**src/rtl/ic_pkg.sv**
```systemverilog
// Shared definitions for the address router: default ROM/RAM/AXI-bridge
// windows, the ID-width helper and the default decode-error ID.
package ic_pkg;

   localparam logic [31:0] ROM_MATCH = 32'h1000_0000;
   localparam logic [31:0] ROM_MASK  = 32'hFFFF_C000;
   localparam logic [31:0] RAM_MATCH = 32'h2000_0000;
   localparam logic [31:0] RAM_MASK  = 32'hFFFF_0000;
   localparam logic [31:0] AXI_MATCH = 32'h4000_0000;
   localparam logic [31:0] AXI_MASK  = 32'hF000_0000;

   localparam int DEF_NREGIONS = 3;

   // Region i lives in bits [i*32 +: 32]; ROM is region 0.
   localparam logic [DEF_NREGIONS*32-1:0] DEF_MAP_MATCH = {AXI_MATCH, RAM_MATCH, ROM_MATCH};
   localparam logic [DEF_NREGIONS*32-1:0] DEF_MAP_MASK  = {AXI_MASK,  RAM_MASK,  ROM_MASK};

   // The ID space covers every device port plus one decode-error ID.
   function automatic int ic_idw(input int nregions);
      return $clog2(nregions + 1);
   endfunction

   // Decode-error ID for the default three-region map (always equals NREGIONS).
   localparam int DEF_ERR_ID = DEF_NREGIONS;

endpackage

```
**src/rtl/ic_id_fifo.sv**
```systemverilog
// Generic synchronous FIFO used to remember, in order, which port owes the
// master its next response. DEPTH must be a power of two so the pointers
// wrap naturally. Push is refused while full, even if a pop happens in the
// same cycle; pop is refused while empty.
module ic_id_fifo #(
   parameter int WIDTH = 2,
   parameter int DEPTH = 4
) (
   input  logic                   g_clk,
   input  logic                   g_resetn,
   input  logic                   push,
   input  logic                   pop,
   input  logic [WIDTH-1:0]       data_in,
   output logic [WIDTH-1:0]       head,
   output logic                   full,
   output logic                   empty,
   output logic [$clog2(DEPTH):0] count
);

   localparam int PW = $clog2(DEPTH);

   logic [WIDTH-1:0] mem [DEPTH];
   logic [PW-1:0]    wr_ptr;
   logic [PW-1:0]    rd_ptr;
   logic             do_push;
   logic             do_pop;

   assign full    = (count == (PW+1)'(DEPTH));
   assign empty   = (count == '0);
   assign do_push = push && !full;
   assign do_pop  = pop && !empty;
   assign head    = mem[rd_ptr];

   // Pointer and occupancy bookkeeping.
   always_ff @(posedge g_clk) begin
      if (!g_resetn) begin
         wr_ptr <= '0;
         rd_ptr <= '0;
         count  <= '0;
      end else begin
         if (do_push) wr_ptr <= wr_ptr + 1'b1;
         if (do_pop)  rd_ptr <= rd_ptr + 1'b1;
         case ({do_push, do_pop})
            2'b10:   count <= count + 1'b1;
            2'b01:   count <= count - 1'b1;
            default: count <= count;
         endcase
      end
   end

   // Storage needs no reset: entries are only read once written.
   always_ff @(posedge g_clk) begin
      if (do_push) mem[wr_ptr] <= data_in;
   end

endmodule

```
**src/rtl/ic_addr_router.sv**
```systemverilog
// Address router: decodes the master request against NREGIONS mask/match
// windows, forwards the handshake to one device port, and steers responses
// back in request order using an ID FIFO. Unmapped requests are accepted and
// answered by the router itself with an error response.
// Optional feature macro: IC_ADDR_ROUTER_ERR_LOG_EN adds err_count/err_addr.
module ic_addr_router
   import ic_pkg::*;
#(
   parameter int                         NREGIONS        = DEF_NREGIONS,
   parameter int                         AW              = 32,
   parameter logic [NREGIONS*AW-1:0]     MAP_MATCH       = DEF_MAP_MATCH,
   parameter logic [NREGIONS*AW-1:0]     MAP_MASK        = DEF_MAP_MASK,
   parameter int                         MAX_OUTSTANDING = 4
) (
   input  logic                          g_clk,
   input  logic                          g_resetn,
   input  logic                          req_valid,
   output logic                          req_ready,
   input  logic [AW-1:0]                 req_addr,
   output logic [NREGIONS-1:0]           dev_req_valid,
   input  logic [NREGIONS-1:0]           dev_req_ready,
   input  logic [NREGIONS-1:0]           dev_rsp_valid,
   output logic [NREGIONS-1:0]           dev_rsp_ready,
   output logic                          rsp_valid,
   input  logic                          rsp_ready,
   output logic                          rsp_error,
   output logic [ic_idw(NREGIONS)-1:0]   rsp_sel
`ifdef IC_ADDR_ROUTER_ERR_LOG_EN
   ,
   output logic [15:0]                   err_count,
   output logic [AW-1:0]                 err_addr
`endif
);

   localparam int             IDW    = ic_idw(NREGIONS);
   localparam logic [IDW-1:0] ERR_ID = IDW'(NREGIONS);

   logic [IDW-1:0]                     sel;
   logic                               sel_dev_ready;
   logic [IDW-1:0]                     head;
   logic                               full;
   logic                               empty;
   logic [$clog2(MAX_OUTSTANDING):0]   count;
   logic                               unused_count;
   logic                               push;
   logic                               pop;

   // Lowest-index hit wins so overlapping windows resolve deterministically.
   always_comb begin
      sel = ERR_ID;
      for (int i = NREGIONS - 1; i >= 0; i--) begin
         if ((req_addr & MAP_MASK[i*AW +: AW]) == MAP_MATCH[i*AW +: AW]) sel = IDW'(i);
      end
   end

   // Forward the request to the selected device only when an ID slot is free.
   always_comb begin
      dev_req_valid = '0;
      sel_dev_ready = 1'b0;
      for (int i = 0; i < NREGIONS; i++) begin
         dev_req_valid[i] = req_valid && !full && (sel == IDW'(i));
         if (sel == IDW'(i)) sel_dev_ready = dev_req_ready[i];
      end
      req_ready = req_valid && !full && ((sel == ERR_ID) || sel_dev_ready);
   end

   // Only the port at the FIFO head may answer; an error head answers itself.
   always_comb begin
      dev_rsp_ready = '0;
      rsp_valid     = 1'b0;
      rsp_error     = 1'b0;
      rsp_sel       = '0;
      if (!empty) begin
         rsp_sel = head;
         if (head == ERR_ID) begin
            rsp_valid = 1'b1;
            rsp_error = 1'b1;
         end else begin
            for (int i = 0; i < NREGIONS; i++) begin
               if (head == IDW'(i)) begin
                  rsp_valid        = dev_rsp_valid[i];
                  dev_rsp_ready[i] = rsp_ready;
               end
            end
         end
      end
   end

   assign push         = req_valid && req_ready;
   assign pop          = rsp_valid && rsp_ready;
   assign unused_count = ^count;

   ic_id_fifo #(
      .WIDTH (IDW),
      .DEPTH (MAX_OUTSTANDING)
   ) u_id_fifo (
      .g_clk    (g_clk),
      .g_resetn (g_resetn),
      .push     (push),
      .pop      (pop),
      .data_in  (sel),
      .head     (head),
      .full     (full),
      .empty    (empty),
      .count    (count)
   );

`ifdef IC_ADDR_ROUTER_ERR_LOG_EN
   // Log accepted decode errors: saturating count plus last offending address.
   always_ff @(posedge g_clk) begin
      if (!g_resetn) begin
         err_count <= '0;
         err_addr  <= '0;
      end else if (push && (sel == ERR_ID)) begin
         if (err_count != 16'hFFFF) err_count <= err_count + 16'd1;
         err_addr <= req_addr;
      end
   end
`endif

endmodule

```
**config.mk**
```make
export PLATFORM = asap7
export DESIGN_NAME = ic_addr_router
export DESIGN_NICKNAME = d
export VERILOG_FILES = /design/src/rtl/ic_pkg.sv /design/src/rtl/ic_id_fifo.sv /design/src/rtl/ic_addr_router.sv
export SDC_FILE = /design/constraint.sdc
export NUM_CORES = 1
export LEC_CHECK = 0
export BUFFER_PORTS_ARGS = -buffer_cell BUFx2_ASAP7_75t_R
export CORE_UTILIZATION = 48
export CORNER = WC
export CTS_CLUSTER_DIAMETER = 40
export DETAILED_ROUTE_END_ITERATION = 12
export PLACE_DENSITY = 0.8
export SETUP_SLACK_MARGIN = 20.0
export SKIP_LAST_GASP = 1
export SYNTH_ARGS = -nofsm -noshare
export SYNTH_HDL_FRONTEND = slang
export SYNTH_HIERARCHICAL = 1
export SYNTH_MINIMUM_KEEP_SIZE = 0
export SYNTH_SLANG_ARGS = --single-unit
```
**constraint.sdc**
```tcl
# times in ps, capacitances in fF
create_clock -name g_clk -period 830 [get_ports g_clk]
set_input_delay 207.5 -clock g_clk [delete_from_list [all_inputs] [get_ports g_clk]]
set_output_delay 207.5 -clock g_clk [all_outputs]
set_load 3 [all_outputs]
```
# Yosys cells after proc, flatten, opt, wreduce, memory -nomap -nowiden
# Memories as Yosys holds them, arrays and structs flattened. A register that Yosys moved wholly into a read port is not among the register bits.
# Index checks and enable logic that the tools add are counted.
[op_classes]
add_sub_neg = 4
eq_ne = 12
n_mux = 24
n_reduce_logical = 16
[ops]
columns = ["operator", "count"]
rows = [
  ["$eq A18 B15 Y1 const B", 1],
  ["$eq A16 B14 Y1 const B", 1],
  ["$mux W1", 16],
  ["$eq A2 B2 Y1 const B", 5],
  ["$mux W2", 5],
  ["$logic_and A1 B1 Y1", 9],
  ["$eq A2 B1 Y1 const B", 3],
  ["$mux W3", 2],
  ["$pmux W3 S2", 1],
  ["$add A2 B1 Y2 const B", 2],
  ["$eq A4 B3 Y1 const B", 1],
  ["$logic_not A2 Y1", 2],
  ["$add A3 B1 Y3 const B", 1],
  ["$eq A3 B3 Y1 const B", 1],
  ["$logic_not A3 Y1", 1],
  ["$sub A3 B1 Y3 const B", 1],
  ["$logic_not A1 Y1", 2],
  ["$reduce_bool A2 Y1", 1],
  ["$logic_or A1 B1 Y1", 1],
]
[totals]
register_bits = 7
ramBits = 8
inputBits = 42
out_inout_bits = 11
wordCells = 60
mem_count = 1
[memory_table]
columns = ["memory", "depth", "word_bits", "rd", "rd_ports_with_merged_regs", "write_ports", "line_no", "source"]
rows = [
  ["u_id_fifo.mem", 4, 2, 1, 1, 1, "ic_id_fifo.sv:22", "logic [WIDTH-1:0] mem [DEPTH];"],
]

# Logic depth before layout (Yosys ltp)
# Gate-level depths: netlist of the first run.
[depth]
word_depth = 14
depth_mapped = 13
mapped_depth_nobuf = 11

# By module
# The synthesis of the first run kept the hierarchy.
[modules_own_cells]
columns = ["mod", "instances", "cells_each", "area_each_um2", "seq_area_each_um2"]
rows = [
  ["ic_id_fifo", 1, 102, 12.743, 4.957],
  ["ic_addr_router", 1, 38, 3.397, 0.000],
]

# Least setup slack after synthesis of the first run
# Ideal clock, no wire load.
[synth_path]
path_type = "input -> output"
start = "input req_addr[30]"
end = "output dev_req_valid[0]"
arrival_time_ps = 411.7
required_time_ps = 622.5
slack_ps = 210.8
path_stages = 4
path_buffers = 0
path_cell_list = "OR4x1 > OR4x1 > OR2x2 > NOR2x2"
[synth_via]
elab_chain_len = 6
word_cells_on_any_way = 8
cone_classes = "eq/ne (3); mux (3); reduce/logical (2)"
[synth_lines]
columns = ["element", "line_no", "source"]
rows = [
  ["from (decl)", "ic_addr_router.sv:19", "input logic [AW-1:0] req_addr,"],
  ["$eq A4 B3 Y1", "ic_addr_router.sv:52", "if ((req_addr & MAP_MASK[i*AW +: AW]) == MAP_MATCH[i*AW +: AW]) sel = IDW'(i);"],
  ["$mux W1", "ic_addr_router.sv:52", ""],
  ["$mux W2", "ic_addr_router.sv:52", ""],
  ["$mux W2 *", "ic_addr_router.sv:52", ""],
  ["$logic_not A2 Y1 *", "ic_addr_router.sv:61", "dev_req_valid[i] = req_valid && !full && (sel == IDW'(i));"],
  ["$logic_and A1 B1 Y1 *", "ic_addr_router.sv:61", ""],
  ["to (decl)", "ic_addr_router.sv:20", "output logic [NREGIONS-1:0] dev_req_valid,"],
]
# Mark *: on every way between the ends. The rest lies on a longest branch, timed or not.

==> results.py, run 1 <==
metrics = {
    "floorplan": {
        "core_um2": 32.46,
        "die_h_um": 7.790,
        "die-width_um": 7.790,
        "rows": 21,
        "initial_utilization": 0.4959,
        "io_pins": 53,
        "die_area_um2": 60.68,
    },
    "power": {
        "leakagePower_nw": 233.3,
        "p_per_area_nw_per_um2": 2974,
        "vdd_ir_drop_max_mv": 1.772,
    },
    "sta": {
        "fin_setup_tns_ps": 0,
        "setup_viol_count_final": 0,
        "max_freq_mhz": 1430,
        "hold_slack_ps": 97.55,
        "fin_crit_ps": 699.4,
        "rsz0062_at_grt": "no",
        "slew_headroom": 0.6349,
        "hold_viol_final": 0,
        "drv_slew": 0,
        "period_share": 0.8426,
        "worst_pin_slew_ps": 116.8,
        "finClkSkew_ps": 4.930,
    },
    "place": {
        "port_buffers": 38,
        "dpl.cell_count": 210,
        "gp_congestion": 0.5441,
        "dp_hpwl_um": 244.3,
        "placed_cell_area_um2": 19.13,
    },
    "clock_network": {
        "clock_sinks": 17,
        "clk_pin_slew_ps": 44,
        "clk_latency_ps": 63,
        "postCtsHoldBufs": 0,
        "cts_max_level": 1,
        "post_cts_resized": 0,
        "numCtsBuffers": 3,
        "cts_tree": "done",
        "postCtsSetupBuffers": 0,
        "clk_path_buf_depth": 2,
        "cts_root_buffer": "BUFx2",
    },
    "synthesis": {
        "syn_area_um2": 16.10,
        "avgSynthCellArea_um2": 0.1158,
        "syn_nets": 181,
        "syn-instance-count": 139,
        "synth_warnings": 33,
    },
    "flow_run": {
        "maxCapViolations": 0,
    },
    "route": {
        "post-route-drc-count": 0,
        "wire_per_inst_um": 1.327,
        "vias": 1210,
        "wl_m2_um": 103,
        "drt-initial-drc-count": 26,
        "vias_per_cell": 5.654,
        "wl_m4_um": 44,
        "ant_nets": 0,
        "first_pass_iters": 2,
        "dr_wl_m3_um": 130,
        "drt-total-wl_um": 284,
    },
    "critical_path": {
        "critPathMaxStageDelay_ps": 126,
        "path_cells": "NAND2x1, OA211x2, AO21x1, AND2x2, AO21x1, OA211x2, BUFx2",
        "cp_num_buf_inv": 1,
        "endpoint_kind": "output pin",
        "crit_type": "reg2out",
        "worstRegToRegCells": 11,
        "cp_top_family": "compound AO/OA/AOI/OAI gates",
        "crit_path_start_kind": "flop",
        "arrival_ps": 492,
        "crit_slowest_cell": "DFFHQNx1",
        "worst-path-stages": 7,
        "required_ps": 623,
        "path_max_fanout": 8,
    },
    "finish": {
        "final_nets": 215,
        "multi_input_area_um2": 9.171,
        "n_antenna_cell": 0,
        "fillers": 170,
        "seqCellArea_um2": 4.957,
        "area_growth_pct": 20.65,
        "layoutNonFillerInstCount": 214,
        "finish.instance_area_um2": 19.42,
        "drive_above_1_share": 0.4070,
    },
    "min_path": {
        "hold_path.class": "reg2reg",
        "hold_depth": 2,
    },
    "grt": {
        "grt_pass1_vias": 1195,
        "grt_pass1_wl_um": 488,
        "grt.total_usage": 0.06199,
        "grt_max_degree": 10,
        "grt.overflow.total": 0,
    },
    "run_status": {
        "status": "complete, no violations",
    },
}
## final timing paths
check                                    startpoint                  end  slack (ps)
worst max register to register                 flop   u_id_fifo/count[1]         236
worst min-delay path            u_id_fifo/mem[0][0]  u_id_fifo/mem[0][0]          98
worst min register to register  u_id_fifo/mem[0][0]  u_id_fifo/mem[0][0]          98
worst max-delay path                           flop            rsp_valid         131
## report_power, final
part           switching, W  internal (W)  leakage, nW    total, W
clock network    0.00000553    0.00000381         3.77  0.00000935
registers        0.00000305     0.0000253         49.3   0.0000284
logic            0.00000939     0.0000105          180   0.0000200
## final cells by class
type                    instances  area share
well taps                      42     0.06306
repair buffers                 38      0.1426
flip-flops and latches         17      0.2553
multi-input cells              90      0.4722
clock buffers                   4     0.01501
inverters                      23     0.05180
## layout by cell type (no fill, tap or decap), drive strengths merged
cell type,instances
DFFHQN,17
NAND2,8
AND3,14
NOR2,6
AND2,9
OA21,6
BUF,42
XOR2,2
OR2,3
OA211,6
AOI22,1
NOR3,2
OR4,7
AND4,1
XNOR2,2
OA22,1
OAI21,1
AOI21,2
AO21,15
OR3,4
INV,23
## worst reg2reg max path, stage delays in order, from the launching register on
cell and delay [ps]:
DFFHQNx1 126, NAND2x1 23, OA211x2 57, AO21x1 54, AND2x2 44, AO21x1 34, OA211x2 51, AND2x2 44
INVx1 30, AND3x1 51, OA21x2 37, OA21x2 30
## layer usage
metal	track usage	part of all wire	vias to the layer above
M1	-	-	521
M2	0.1132	0.36	618
M3	0.1250	0.46	67
M4	0.04622	0.15	4
M5	0.02108	0.021	0
M6	0	0	0
M7	0	0	-
## per-stage QoR
stage,power (W),util,setup WS (ps)
floorplan,0.00004618,-,210.8
global placement,0.00004868,0.5894,147.3
detailed placement,0.00004930,0.5894,145.9
CTS,0.00005798,0.5984,129.1
global route,0.00005977,0.5984,112.1
finish,0.00005777,0.5984,130.6
Note: power is estimated with default switching activity, not from simulation.
==> inputs of run 2 (changes only) <==
--- a/config.mk
+++ b/config.mk
@@ -5,12 +5,13 @@
 export SDC_FILE = /design/constraint.sdc
 export NUM_CORES = 1
 export LEC_CHECK = 0
+export ABC_AREA = 1
 export BUFFER_PORTS_ARGS = -buffer_cell BUFx2_ASAP7_75t_R
-export CORE_UTILIZATION = 48
+export CORE_UTILIZATION = 45
 export CORNER = WC
 export CTS_CLUSTER_DIAMETER = 40
 export DETAILED_ROUTE_END_ITERATION = 12
-export PLACE_DENSITY = 0.8
+export PLACE_DENSITY = 0.78
 export SETUP_SLACK_MARGIN = 20.0
 export SKIP_LAST_GASP = 1
 export SYNTH_ARGS = -nofsm -noshare
==> constraint.sdc (replaced) <==
# times in ps, capacitances in fF
create_clock -name g_clk -period 640 [get_ports g_clk]
set_input_delay 160 -clock g_clk [delete_from_list [all_inputs] [get_ports g_clk]]
set_output_delay 160 -clock g_clk [all_outputs]
set_load 3 [all_outputs]
==> results.py, run 2 <==
metrics = {
    "floorplan": {
        "io_pins": 53,
        "rows": 22,
        "die_h_um": 8.156,
        "die-width_um": 8.156,
        "core_um2": 36.25,
        "die_area_um2": 66.52,
        "initial_utilization": 0.4706,
    },
    "sta": {
        "rsz0062_at_grt": "no",
        "hold_viol_final": 0,
        "worst_pin_slew_ps": 103.8,
        "max_freq_mhz": 1656,
        "fin_crit_ps": 603.9,
        "hold_slack_ps": 78.39,
        "period_share": 0.9436,
        "finClkSkew_ps": 5.597,
        "setup_viol_count_final": 0,
        "fin_setup_tns_ps": 0,
        "slew_headroom": 0.6757,
        "drv_slew": 0,
        "setup_slack_ps": 36.09,
    },
    "finish": {
        "finish.instance_area_um2": 21.68,
        "n_antenna_cell": 0,
        "layout_common_cells": "BUFx2 (47), NOR2x1 (27), DFFHQNx1 (17)",
        "final_nets": 236,
        "mostFrequentLayoutCell": "BUFx2",
        "layoutNonFillerInstCount": 237,
        "drive_above_1_share": 0.3886,
        "area_growth_pct": 27.09,
    },
    "critical_path": {
        "arrival_ps": 444,
        "required_ps": 480,
        "worstRegToRegCells": 12,
        "reg2reg_slack_ps": 90,
        "endpoint_kind": "output pin",
        "crit_path_start_kind": "flop",
        "timing.rr.end": "u_id_fifo/count[2]",
        "crit_type": "reg2out",
        "path_max_fanout": 5,
    },
    "synthesis": {
        "yosys.area.top_type_share": 0.2906,
        "async_flop_share": 0,
        "syn_nets": 189,
        "yosysTopAreaCell": "DFFHQNx1",
        "synth_commonest_cells": "NOR2x1 (27), DFFHQNx1 (17), INVx1 (16)",
        "syn-instance-count": 147,
        "synth_warnings": 33,
        "synth_area_leaders": "DFFHQNx1 (29%), NOR2x1 (14%), AOI21x1 (8.2%)",
        "ys.flop_type": "DFFHQNx1",
        "synth_most_common_cell": "NOR2x1",
        "synth_cell_types": 25,
        "avgSynthCellArea_um2": 0.1160,
        "ys_seq_elements": 17,
        "syn_area_um2": 17.06,
        "synth_seq_area_share": 0.2906,
    },
    "min_path": {
        "hold_end": "u_id_fifo/mem[3][0]",
        "hold_depth": 1,
        "hold_path.class": "reg2reg",
        "min_from": "u_id_fifo/mem[3][0]",
    },
    "clock_network": {
        "numCtsBuffers": 3,
        "cts_tree": "done",
        "clk_path_buf_depth": 2,
        "cts_root_buffer": "BUFx2",
        "clk_pin_slew_ps": 45,
        "postCtsHoldBufs": 0,
        "clk_latency_ps": 64,
        "clock_sinks": 17,
        "cts_max_level": 1,
    },
    "place": {
        "dpl.cell_count": 228,
        "dp_hpwl_um": 276.9,
        "port_buffers": 38,
        "gp_congestion": 0.5209,
        "placed_cell_area_um2": 21.02,
        "post-place-ws_ps": 81.68,
    },
    "route": {
        "first_pass_iters": 2,
        "vias": 1280,
        "ant_nets": 0,
        "wire_per_inst_um": 1.304,
        "dr_wl_m3_um": 152,
        "wl_m4_um": 21,
        "wl_m2_um": 117,
        "drt-total-wl_um": 309,
        "vias_per_cell": 5.401,
        "drt-initial-drc-count": 22,
        "post-route-drc-count": 0,
    },
    "grt": {
        "grt_pass1_wl_um": 523,
        "grt_max_degree": 10,
        "grt.total_usage": 0.05938,
        "grt.overflow.total": 0,
        "grt_pass1_vias": 1328,
    },
    "power": {
        "vdd_ir_drop_max_mv": 1.223,
        "p_per_area_nw_per_um2": 3462,
        "leakagePower_nw": 257.4,
    },
    "run_status": {
        "status": "complete, no violations",
    },
    "flow_run": {
        "maxCapViolations": 0,
    },
}
-- run 2: through the flow --
stage	util	total power [W]
2_1_floorplan	-	0.00005513
3_3_place_gp	0.5800	0.00006180
3_5_place_dp	0.5800	0.00006260
4_1_cts	0.5881	0.00007401
5_1_grt	0.5982	0.00007746
6_report	0.5982	0.00007506
-- run 2: critical path: stages (launching register included) --
cell      delay, ps
DFFHQNx1         96
BUFx2            41
AO21x1           32
AO21x1           36
NAND2x1          38
INVx2            28
AND3x1           30
OA31x2           40
BUFx2            39
-- run 2: cell type report --
type / instances / area [um2]
Clock buffer: 4 / 0.2916
Fill cell: 203 / 14.57
Tap cell: 44 / 1.283
Multi-Input combinational cell: 107 / 10.91
Inverter: 22 / 1.108
Timing Repair Buffer: 43 / 3.135
Sequential cell: 17 / 4.957
-- run 2: worst max path at each step --
stage                     slack (ps)                 end  start
after floorplan                  102  u_id_fifo/count[2]   flop
after global placement            92  u_id_fifo/count[2]   flop
after detailed placement          82  u_id_fifo/count[2]   flop
after CTS                         22           rsp_valid   flop
after global routing              21           rsp_valid   flop
final                             36           rsp_valid   flop
-- run 2: logic make-up (layout without fill, tap and decap cells) --
family / Yosys count / count (layout) / share of synthesized area
DFF: 17 / 17 / 0.2906
xor gates and xnor gates: 2 / 2 / 0.01966
buffers and inverters: 23 / 69 / 0.07009
AOI/OAI and AO/OA: 32 / 32 / 0.2085
and+or+nand+nor: 73 / 73 / 0.4111
-- run 2: what timing repair did --
action,in CTS,in global routing
setup endpoints to repair,0,2
hold endpoints to repair,0,0
setup buffers,0,5
resized for setup,0,0
-- run 2: where the power goes --
group | total, W | internal (W) | switching [W]
clock network | 0.0000123 | 0.00000495 | 0.00000730
logic | 0.0000319 | 0.0000141 | 0.0000176
registers | 0.0000309 | 0.0000284 | 0.00000250
total | 0.0000751 | 0.0000474 | 0.0000274
-- run 2: metal layers --
metal / up-vias / global-route usage / part of all wire
M7: - / 0 / 0
M6: 0 / 0 / 0
M5: 0 / 0.03184 / 0.058
M4: 17 / 0.01548 / 0.068
M3: 55 / 0.1300 / 0.49
M2: 645 / 0.1112 / 0.38
M1: 563 / - / -
